$ cat src/rtl/operand_fetch.sv
// Decode/operand-fetch stage: drives regfile read addresses, patches the missing write bypass,
// and hands {pc, inst, rs1, rs2} to execute. Define OPERAND_FETCH_PERF_EN for the stall counter.
module operand_fetch #(
    parameter int unsigned DATA_W = 32,
    parameter int unsigned ADDR_W = 5
) (
    input  logic              clk,
    input  logic              rst,
    input  logic              flush,
    input  logic              in_valid,
    output logic              in_ready,
    input  logic [31:0]       in_pc,
    input  logic [31:0]       in_inst,
    output logic [ADDR_W-1:0] rf_rs1_s,
    output logic [ADDR_W-1:0] rf_rs2_s,
    input  logic [DATA_W-1:0] rf_rs1_v,
    input  logic [DATA_W-1:0] rf_rs2_v,
    input  logic              wb_we,
    input  logic [ADDR_W-1:0] wb_rd_s,
    input  logic [DATA_W-1:0] wb_rd_v,
    output logic              out_valid,
    input  logic              out_ready,
    output logic [31:0]       out_pc,
    output logic [31:0]       out_inst,
    output logic [DATA_W-1:0] out_rs1_v,
    output logic [DATA_W-1:0] out_rs2_v
`ifdef OPERAND_FETCH_PERF_EN
    ,
    output logic [31:0]       perf_stall_cnt
`endif
);

    logic              adv;
    logic              accept;
    logic              s1_valid_q;
    logic [31:0]       s1_pc_q;
    logic [31:0]       s1_inst_q;
    logic              fwd1_q;
    logic              fwd2_q;
    logic [DATA_W-1:0] fwd1_v_q;
    logic [DATA_W-1:0] fwd2_v_q;

    always_comb begin
        adv      = !s1_valid_q || out_ready;
        in_ready = adv && !rst;
        accept   = in_valid && in_ready;
        // While stalled, re-issue the held instruction's indices so the read data stays current.
        rf_rs1_s = adv ? in_inst[15 +: ADDR_W] : s1_inst_q[15 +: ADDR_W];
        rf_rs2_s = adv ? in_inst[20 +: ADDR_W] : s1_inst_q[20 +: ADDR_W];
    end

    always_ff @(posedge clk) begin
        if (rst) begin
            s1_valid_q <= 1'b0;
            s1_pc_q    <= '0;
            s1_inst_q  <= '0;
        end else begin
            if (adv) begin
                s1_valid_q <= accept && !flush;
            end else if (flush) begin
                s1_valid_q <= 1'b0;
            end
            if (accept) begin
                s1_pc_q   <= in_pc;
                s1_inst_q <= in_inst;
            end
        end
    end

    // The regfile returns the pre-write value on a same-cycle write/read; remember the write.
    always_ff @(posedge clk) begin
        if (rst) begin
            fwd1_q   <= 1'b0;
            fwd2_q   <= 1'b0;
            fwd1_v_q <= '0;
            fwd2_v_q <= '0;
        end else begin
            fwd1_q   <= wb_we && (wb_rd_s != '0) && (wb_rd_s == rf_rs1_s);
            fwd2_q   <= wb_we && (wb_rd_s != '0) && (wb_rd_s == rf_rs2_s);
            fwd1_v_q <= wb_rd_v;
            fwd2_v_q <= wb_rd_v;
        end
    end

    always_comb begin
        out_valid = s1_valid_q;
        out_pc    = s1_pc_q;
        out_inst  = s1_inst_q;
        out_rs1_v = !s1_valid_q ? '0 : (fwd1_q ? fwd1_v_q : rf_rs1_v);
        out_rs2_v = !s1_valid_q ? '0 : (fwd2_q ? fwd2_v_q : rf_rs2_v);
    end

`ifdef OPERAND_FETCH_PERF_EN
    logic [31:0] stall_cnt_q;

    always_ff @(posedge clk) begin
        if (rst) begin
            stall_cnt_q <= '0;
        end else if (s1_valid_q && !out_ready && (stall_cnt_q != 32'hFFFF_FFFF)) begin
            stall_cnt_q <= stall_cnt_q + 32'd1;
        end
    end

    assign perf_stall_cnt = stall_cnt_q;
`endif

endmodule

$ cat config.mk
export PLATFORM = asap7
export DESIGN_NAME = operand_fetch
export DESIGN_NICKNAME = d
export VERILOG_FILES = /design/src/rtl/operand_fetch.sv
export SDC_FILE = /design/constraint.sdc
export NUM_CORES = 1
export LEC_CHECK = 0
export BUFFER_PORTS_ARGS = -buffer_cell BUFx4_ASAP7_75t_R
export CORE_UTILIZATION = 40
export CORNER = WC
export CTS_BUF_LIST = BUFx8_ASAP7_75t_R
export DETAILED_ROUTE_END_ITERATION = 10
export GPL_ROUTABILITY_DRIVEN = 0
export PLACE_DENSITY = 0.72
export REMOVE_ABC_BUFFERS = 1
export SLEW_MARGIN = 20
export SYNTH_ARGS = -nofsm -noshare
export SYNTH_HDL_FRONTEND = slang
export SYNTH_SLANG_ARGS = --single-unit
$ cat constraint.sdc
# times in ps, capacitances in fF
create_clock -name clk -period 552 [get_ports clk]
set_clock_uncertainty 15 [all_clocks]
set_input_delay 110.4 -clock clk [delete_from_list [all_inputs] [get_ports clk]]
set_output_delay 110.4 -clock clk [all_outputs]
set_load 2 [all_outputs]
## Word-level counts from Yosys, hierarchy flattened

Cells that the tools add are included.

- Memories kept: 0
- Memory bits (read-only): 0
- Input port bits: 171
- Register bits: 99
- Memory bits (writable): 0
- Bits in latches: 0
- Output and inout bits: 140
- Word-level logic and storage cells: 28

- Multiplexer cells: 8
- Bitwise gates (word level): 0
- Shifts and indexed selects: 0
- Div/mod/pow operators: 0
- $mul: 0
- Eq/ne operators: 2
- $add $sub $neg: 0
- Reduce and logical (&&, ||, !) cells: 12
- Magnitude comparators: 0

Operators with widths:

| kind | number |
|---|---|
| $mux W32 | 4 |
| $eq A5 B5 Y1 | 2 |
| $mux W5 | 2 |
| $logic_and A1 B1 Y1 | 6 |
| $reduce_bool A5 Y1 | 1 |
| $logic_not A1 Y1 | 3 |
| $mux W1 | 2 |
| $reduce_bool A2 Y1 | 1 |
| $logic_or A1 B1 Y1 | 1 |

## Depth between registers and ports, before layout

Gate-level depths: netlist (run 1).

- Word-level depth: 6
- Gate-level depth with buffers: 6
- Gate-level depth less buffers: 4

## Worst setup path after synthesis (run 1)

OpenSTA, ideal clock, no wires.

- Path kind: reg2out
- Start: register s1_valid_q (netlist: out_valid)
- End: output out_rs1_v[13]
- Arrival: 335.2 ps
- Path slack: 91.4 ps
- Data required time: 426.6 ps
- Path buffers: 4
- Cell stages (with the launch flop): 7
- Cell sequence: DFFHQNx1 BUFx6f INVx1 BUFx3 BUFx2 OA211x2 BUFx2

- Cells in the longest elaborated chain, start to end: 1

RTL lines:

| what | line | source |
|---|---|---|
| start: declaration | 35 | `logic s1_valid_q;` |
| start signal: assignment | 59 | `s1_valid_q <= accept && !flush;` |
| $mux W32 | 89 | `out_rs1_v = !s1_valid_q ? '0 : (fwd1_q ? fwd1_v_q : rf_rs1_v);` |
| end: declaration | 25 | `output logic [DATA_W-1:0] out_rs1_v,` |

Every way passes these cells.

## Worst setup path in the final report (run 1)

- Start: register fwd1_q
- End: output out_rs1_v[9]

- Cells in the longest elaborated chain, start to end: 2

RTL lines:

| what | line | source |
|---|---|---|
| start: declaration | 38 | `logic fwd1_q;` |
| start signal: assignment | 78 | `fwd1_q <= wb_we && (wb_rd_s != '0) && (wb_rd_s == rf_rs1_s);` |
| $mux W32 (2 in series) | 89 |  |

Every way passes these cells.

==> flow_summary.yaml, run 1 <==
worst_setup_path:
  timing.rr.start: "out_valid$_SDFFE_PP0P_"
  critPathKind: "flip-flop to output pin"
  crit_required_ps: 427
  r2r_cells: 6
  crit_arrival_ps: 408
  path_buf_inv: 3
  cp_num_cells: 5
  path_cells: "INVx4 > BUFx5 > NAND2x1 > OA211x2 > BUFx4"
  startpoint_type: "flip-flop"
  r2r_slack_ps: 123
  worstSetupEndpointType: "output pin"
  cp_slowest_stage_delay_ps: 92
  critPathTopFamily: "buffers and inverters"
  r2r-end: "out_pc[16]$_SDFFE_PP0P_"
  slowest_stage: "DFFHQNx1"
  cp_max_fo: 20
timing:
  setup_tns_ps: 0
  fmax_mhz: 1870
  period_minus_slack_ps: 534
  setup_violations: 0
  fin_crit_sh: 0.967
  slew_viol_final: 0
  slew_headroom: 0.307
  finalHoldViolCount: 0
  rsz0062_at_grt: "false"
  holdWs_ps: 56.8
  worst_slew_pin_slew_ps: 222
die:
  io_pins: 311
  die_h_um: 15.9
  start_util: 0.403
  dieArea_sq_um: 251
  rows: 51
  core_area_sq_um: 190
  fp.dieW_um: 15.9
detailed_routing:
  vias: 6065
  wl_per_cell_um: 2.06
  drc: 0
  vias_per_cell: 6.36
  wirelength_um: 1970
  dr.pass1.iters: 3
  ant_nets: 0
  drtIter0Drc: 98
synthesis:
  synth_common_cells: "99 x BUFx2, 99 x DFFHQNx1, 72 x OA21x2"
  ys_top_cells_by_area: "DFFHQNx1 38%, OA211x2 10%, OAI21x1 10%"
  yosysWarningCount: 1
  yosys.area.top_type: "DFFHQNx1"
  syn-cell-area_sq_um: 76.8
  synthArstFlopShare: 0
  avgSynthCellArea_sq_um: 0.123
  synth_cell_types: 25
  synthFlopType: "DFFHQNx1"
  netlist.area_leader.share: 0.376
  synth_seq_area_share: 0.376
  yosys_register_bits: 99
  synthCells: 624
clock_tree:
  cts_sinks: 99
  clk_path_buf_depth: 2
  cts_made_buffers: 9
  clock-root-buffer: "BUFx8"
  cts_hold_buf: 0
  clock_latency_ps: 78
  cts_tree: "done"
  htreeDepth: 3
  clk_pin_slew_ps: 28
placed_design:
  dp_hpwl_um: 1630
  port_buffers: 310
final_layout:
  drive_above_1_share: 0.621
  area_growth_pct: 39.0
  layout.nets: 1018
  fin_util: 0.561
  n_antenna_cell: 0
grt:
  grt_usage: 0.0926
  grt-ovfl-total: 0
  grt_max_degree: 59
  grt_pass1_vias: 5828
  grt_pass1_wl_um: 2950
worst_hold_path:
  min_to: "fwd2_v_q[9]$_SDFF_PP0_"
  hp-start: "wb_rd_v[9]"
  min_path_cells: 2
  hp-class: "primary input to flip-flop"
outcome:
  outcome: "completed"
power_and_ir_drop:
  power.leakage_uw: 1.56
  p_per_area_mw_per_mm2: 3940
  irDropWorstVdd_v: 0.00155
flow_run:
  maxCapViolCount: 0
state kept, by name, indices dropped and copies added, names as in the netlist:
register   count
out_inst      32
fwd1_q         1
out_pc        32
fwd2_q         1
out_valid      1
fwd2_v_q      32
worst max-delay path by stage:
stage / endpoint / start
5_1_grt: out_rs1_v[10] / fwd1_q$_SDFF_PP0_
4_1_cts: out_rs1_v[0] / fwd1_q$_SDFF_PP0_
3_3_place_gp: rf_rs2_s[0] / out_ready
3_5_place_dp: rf_rs2_s[0] / out_ready
6_report: out_rs1_v[9] / fwd1_q$_SDFF_PP0_
2_1_floorplan: out_inst[0]$_SDFFE_PP0P_ / out_valid$_SDFFE_PP0P_
cell families (layout without fill, tap and decap cells):
| group | count (synthesis) | after routing | synth area share |
|---|---|---|---|
| compound gates | 216 | 216 | 0.312 |
| buf+inv | 189 | 417 | 0.160 |
| simple gates | 113 | 113 | 0.137 |
| flops | 99 | 99 | 0.376 |
| xor+xnor | 7 | 7 | 0.0150 |
worst register-to-register path: cells and delay by family (launching register included):
| family | cells | stage delay, ps |
|---|---|---|
| buf+inv | 2 | 139 |
| compound gates | 2 | 75 |
| simple gates | 2 | 82 |
| flops | 1 | 100 |
metrics by stage:
stage | worst slack [ps] | area (sq um) | power (uW) | std cells
finish | 18.3 | 107 | 421 | 954
global route | 3.80 | 107 | 433 | 954
CTS | 10.1 | 107 | 424 | 953
detailed placement | 95.7 | 104 | 318 | 937
global placement | 97.2 | 104 | 317 | 937
floorplan | -634 | 67.7 | 272 | 507
metal layers:
layer	GRT usage	vias up	part of all wire	wire length (um)
M1	-	2433	-	-
M2	0.195	3062	0.35	679
M3	0.156	456	0.39	765
M4	0.0785	112	0.21	421
M5	0.0329	2	0.052	102
M6	0	0	0	0
M7	0	-	0	0
repair_timing:
item | in CTS | in global routing
setup buffers | 0 | 1
endpoints found under the setup margin | 0 | 12
gates resized for setup | 0 | 2
where the power goes:
group          switching, uW  internal, uW
clock network           59.9          48.6
logic                   44.3          72.6
registers               11.1           183
cell usage in the layout, fill, tap and decap left out, types with 2 or more instances in the layout:
master,netlist,layout
BUFx3,9,4
INVx2,1,3
BUFx5,0,4
INVx4,0,3
AO21x1,9,9
AND5x2,2,2
INVx1,71,69
BUFx2,99,9
OR3x1,4,4
CKINVDCx5p33,0,2
OA211x2,67,67
XNOR2x2,4,4
OAI21x1,67,67
NAND3x1,2,2
AND2x2,33,33
XNOR2x1,2,2
BUFx6f,2,2
BUFx8,0,9
NOR2x1,2,2
DFFHQNx1,99,99
BUFx4,0,310
OA21x2,72,72
NAND2x1,66,66
cell type report:
| cell class | count | area, sq um |
|---|---|---|
| Inverter | 72 | 3.25 |
| Multi-Input combinational cell | 336 | 35.6 |
| Clock inverter | 7 | 1.02 |
| Timing Repair Buffer | 329 | 33.4 |
| Clock buffer | 9 | 1.57 |
| Fill cell | 953 | 83.6 |
| Tap cell | 102 | 2.97 |
| Sequential cell | 99 | 28.9 |
Note: power is estimated with default switching activity, not from simulation.
==> inputs of run 2 (changes only) <==
Settings changed: CORE_MARGIN set to 1.5.
==> run 2 against run 1 <==
Register-to-register slack worse by 43 ps. Critical path type unchanged. Critical endpoint is now out_rs1_v[22]. Combinational power about the same. Fmax up 1.2%. Utilization increased by 1.4 points. Count of clock-buffer cells in the layout stayed put. Worst hold slack got worse by 0.99 ps. Power grew 1.6%. Non-clock buffer count up 2. Critical path depth stayed put. Routed wire length increased by 12%. Final cell count increased by 0.10%. First-iteration DRC count increased by 30%.
==> flow_summary.yaml, run 2 (same netlist as run 1, synthesis figures left out) <==
die:
  io_pins: 311
  rows: 50
  core_area_sq_um: 187
  start_util: 0.411
  die_h_um: 16.9
  fp.dieW_um: 16.9
  dieArea_sq_um: 284
placed_design:
  post-place-ws_ps: 55.0
  placed_area_sq_um: 104
  port_buffers: 310
  dp_cells: 934
  dp_hpwl_um: 1820
power_and_ir_drop:
  irDropWorstVdd_v: 0.00148
  power.leakage_uw: 1.58
  p_per_area_mw_per_mm2: 3980
worst_setup_path:
  path_buf_inv: 3
  critical_path.startpoint: "fwd1_q$_SDFF_PP0_"
  crit_required_ps: 427
  cp_max_fo: 18
  crit_arrival_ps: 402
  worstSetupEndpointType: "output pin"
  cp_num_cells: 5
  r2r-end: "out_inst[27]$_SDFFE_PP0P_"
  cp-endpoint: "out_rs1_v[22]"
  slowest_stage: "DFFHQNx1"
  critPathKind: "flip-flop to output pin"
  timing.rr.start: "out_valid$_SDFFE_PP0P_"
  r2r_slack_ps: 80
  path_cells: "INVx4 > BUFx6f > NAND2x1 > OA211x2 > BUFx4"
  cp_slowest_stage_delay_ps: 99
  critPathTopFamily: "buffers and inverters"
  r2r_cells: 6
  startpoint_type: "flip-flop"
outcome:
  outcome: "completed"
clock_tree:
  cts_tree: "done"
  clk_path_buf_depth: 2
  cts_made_buffers: 9
  cts_hold_buf: 0
  htreeDepth: 3
  clock_latency_ps: 78
  cts_sinks: 99
  clock-root-buffer: "BUFx8"
  clk_pin_slew_ps: 29
timing:
  fmax_mhz: 1900
  slew_viol_final: 0
  setup_violations: 0
  fin_crit_sh: 0.955
  slew_headroom: 0.306
  rsz0062_at_grt: "false"
  finalHoldViolCount: 0
  worst_slew_pin_slew_ps: 222
  fin_ws_ps: 24.7
  period_minus_slack_ps: 527
detailed_routing:
  dr.pass1.iters: 3
  wl_m4_um: 477
  vias_per_cell: 6.51
  drtIter0Drc: 127
  wl_per_cell_um: 2.31
  wirelength_um: 2210
  dr_wl_m3_um: 870
  wl_m2_um: 744
  vias: 6213
  drc: 0
  ant_nets: 0
final_layout:
  stdcell_count: 955
  design_area_sq_um: 107
  layout.nets: 1021
  mostFrequentLayoutCells: "310 x BUFx4, 98 x DFFHQNx1, 72 x OA21x2"
  drive_above_1_share: 0.623
  area_growth_pct: 39.7
  fin_util: 0.575
  nFillCells: 937
  mostFrequentLayoutCell: "BUFx4"
  n_antenna_cell: 0
grt:
  grt_pass1_vias: 5776
  grt_usage: 0.0897
  grt-ovfl-total: 0
  grt_max_degree: 66
  grt_pass1_wl_um: 3220
flow_run:
  maxCapViolCount: 0
worst_hold_path:
  hp-class: "primary input to flip-flop"
[run 2: cell count changes in the layout (fill, tap and decap cells not counted), sizes merged]
| cell | before | now |
|---|---|---|
| BUF | 338 | 340 |
| INV | 77 | 78 |
[run 2: metal layers]
| metal | GRT usage | up-vias |
|---|---|---|
| M3 | 0.148 | 538 |
| M7 | 0 | - |
| M6 | 0 | 0 |
| M1 | - | 2439 |
| M4 | 0.0839 | 118 |
| M2 | 0.182 | 3116 |
| M5 | 0.0324 | 2 |
[run 2: power by group]
part | internal [uW] | switching, uW
clock | 50.3 | 63.9
combinational | 72.8 | 45.0
sequential | 182 | 11.1
total | 306 | 120
[run 2: area by class of cell]
cell class	count	area [sq um]	share of cell area
clock inverter	7	1.15	0.0107
multi-input combinational	336	35.6	0.332
clock buffer	9	1.57	0.0147
timing repair inverter	1	0.0583	0.000544
tap	100	2.92	0.0272
inverter	72	3.24	0.0302
sequential	99	28.9	0.269
timing repair buffer	331	33.8	0.315
[run 2: what timing repair did]
item                                    in CTS  in global routing
setup buffers                                0                  4
endpoints found under the setup margin      64                 64
gates cloned                                 0                  1
resized for setup                            3                  1
[run 2: worst min-delay path by stage]
stage / endpoint / cells past startpoint / slack, ps / from
6_report: fwd2_v_q[23]$_SDFF_PP0_ / 2 / 56 / wb_rd_v[23]
5_1_grt: fwd2_v_q[21]$_SDFF_PP0_ / 2 / 50 / wb_rd_v[21]
3_5_place_dp: out_pc[9]$_SDFFE_PP0P_ / 2 / 85 / out_pc[9]$_SDFFE_PP0P_
4_1_cts: fwd2_v_q[5]$_SDFF_PP0_ / 2 / 53 / wb_rd_v[5]
3_3_place_gp: out_pc[3]$_SDFFE_PP0P_ / 2 / 84 / out_pc[3]$_SDFFE_PP0P_
2_1_floorplan: out_inst[0]$_SDFFE_PP0P_ / 2 / 82 / out_inst[0]$_SDFFE_PP0P_
[run 2: metrics by stage]
| stage | power (uW) | TNS, ps | hold WS (ps) |
|---|---|---|---|
| 6_report | 427 | 0 | 55.8 |
| 5_1_grt | 441 | 0 | 50.0 |
| 4_1_cts | 430 | 0 | 52.8 |
| 3_5_place_dp | 319 | 0 | 85.4 |
| 3_3_place_gp | 317 | 0 | 84.5 |
| 2_1_floorplan | 272 | -43881 | 81.7 |
==> inputs of run 3 (changes only) <==
Settings changed: CORE_UTILIZATION 40 to 30, PLACE_DENSITY 0.72 to unset.
==> run 3 against run 2 <==
Sequential share of layout area is essentially flat. Via count decreased by 3.6%. Power fell by 2.0%. Utilization fell by 15 points. Clock power shrank 6%. Critical path depth is the same. Worst hold slack worse by 0.73 ps. Non-clock buffer count decreased by 2. Design area fell by 0.20%. Critical path type unchanged. Critical endpoint is now out_rs1_v[3].
==> flow_summary.yaml, run 3 (same netlist as run 1, synthesis figures left out) <==
clock_tree:
  htreeDepth: 3
  cts_sinks: 99
  cts_tree: "done"
  ctsResizeCount: 0
  cts_setup_buffers: 0
  clk_pin_slew_ps: 30
  clock-root-buffer: "BUFx8"
  clock_latency_ps: 78
  cts_hold_buf: 0
  cts_made_buffers: 9
  clk_path_buf_depth: 2
detailed_routing:
  ant_nets: 0
  drc: 0
  dr.pass1.iters: 4
  drtIter0Drc: 128
  wirelength_um: 2200
  vias: 5987
  wl_per_cell_um: 2.27
  vias_per_cell: 6.18
worst_setup_path:
  startpoint_type: "flip-flop"
  critPathKind: "flip-flop to output pin"
  worstSetupEndpointType: "output pin"
  cp_max_fo: 26
  crit_arrival_ps: 410
  crit_required_ps: 427
  path_cells: "INVx3 > BUFx6f > NAND2x1 > OA211x2 > BUFx4"
  slowest_stage: "DFFHQNx1"
  cp_slowest_stage_delay_ps: 89
final_layout:
  mostFrequentLayoutCell: "BUFx4"
  n_antenna_cell: 0
  layout.nets: 1018
  nFillCells: 1241
  drive_above_1_share: 0.621
  fin_util: 0.427
  mostFrequentLayoutCells: "310 x BUFx4, 99 x DFFHQNx1, 72 x OA21x2"
  design_area_sq_um: 107
  stdcell_count: 968
  area_growth_pct: 39.4
grt:
  grt_max_degree: 57
  grt-ovfl-total: 0
  grt_pass1_vias: 5516
  grt_usage: 0.0708
  grt_pass1_wl_um: 3260
timing:
  slew_viol_final: 0
  period_minus_slack_ps: 535
  finalHoldViolCount: 0
  rsz0062_at_grt: "false"
  fin_crit_sh: 0.970
  slew_headroom: 0.302
  holdWs_ps: 55.1
  fin_ws_ps: 16.6
  worst_slew_pin_slew_ps: 223
  fmax_mhz: 1870
  setup_violations: 0
placed_design:
  dp_cells: 952
  dp_hpwl_um: 1810
  placed_area_sq_um: 105
  port_buffers: 310
  post-place-ws_ps: 92.9
die:
  core_area_sq_um: 250
  die_h_um: 19.0
  start_util: 0.307
  io_pins: 311
  rows: 58
  fp.dieW_um: 19.0
  dieArea_sq_um: 361
outcome:
  outcome: "completed"
power_and_ir_drop:
  irDropWorstVdd_v: 0.00117
  p_per_area_mw_per_mm2: 3910
  power.leakage_uw: 1.57
flow_run:
  maxCapViolCount: 0
worst_hold_path:
  hp-class: "primary input to flip-flop"
## run 3: layout make-up
| type | count | area [sq um] | area share |
|---|---|---|---|
| clock buffer | 9 | 1.57 | 0.0147 |
| clock inverter | 7 | 0.539 | 0.00504 |
| inverter | 72 | 3.27 | 0.0305 |
| multi-input combinational | 336 | 35.6 | 0.333 |
| sequential | 99 | 28.9 | 0.270 |
| tap | 116 | 3.38 | 0.0316 |
| timing repair buffer | 329 | 33.7 | 0.315 |
## run 3: worst max-delay path: cells and delay by family (launching register included)
kind | cells | cell delay (ps)
buf+inv | 3 | 157
flops | 1 | 89
compound gates | 1 | 54
simple gates | 1 | 19
## run 3: path summary, 6_finish.rpt
| check | from | depth (start not counted) | end | slack (ps) |
|---|---|---|---|---|
| worst max-delay path | fwd1_q$_SDFF_PP0_ | 5 | out_rs1_v[3] | 17 |
| worst max register to register | out_valid$_SDFFE_PP0P_ | 7 | out_pc[18]$_SDFFE_PP0P_ | 118 |
| worst min register to register | out_inst[3]$_SDFFE_PP0P_ | 2 | out_inst[3]$_SDFFE_PP0P_ | 84 |
| worst min-delay path | wb_rd_v[18] | 2 | fwd2_v_q[18]$_SDFF_PP0_ | 55 |
## run 3: per-stage QoR
stage	total power, uW	setup TNS (ps)
3_3_place_gp	319	0
6_report	419	0
4_1_cts	424	0
3_5_place_dp	319	0
5_1_grt	433	0
2_1_floorplan	272	-43881
## run 3: report_power, final
group,internal (uW),leakage [uW],switching [uW]
Sequential,183,0.289,10.9
Clock,47.9,0.0378,58.8
Combinational,72.5,1.25,44.5
Total,303,1.57,114
## run 3: routing by layer
layer  global-route usage  wire (um)  share of wire
M7                      0          0              0
M6                      0          0              0
M5                 0.0222         95          0.043
M4                 0.0653        446           0.20
M3                  0.105        767           0.35
M2                  0.164        886           0.40
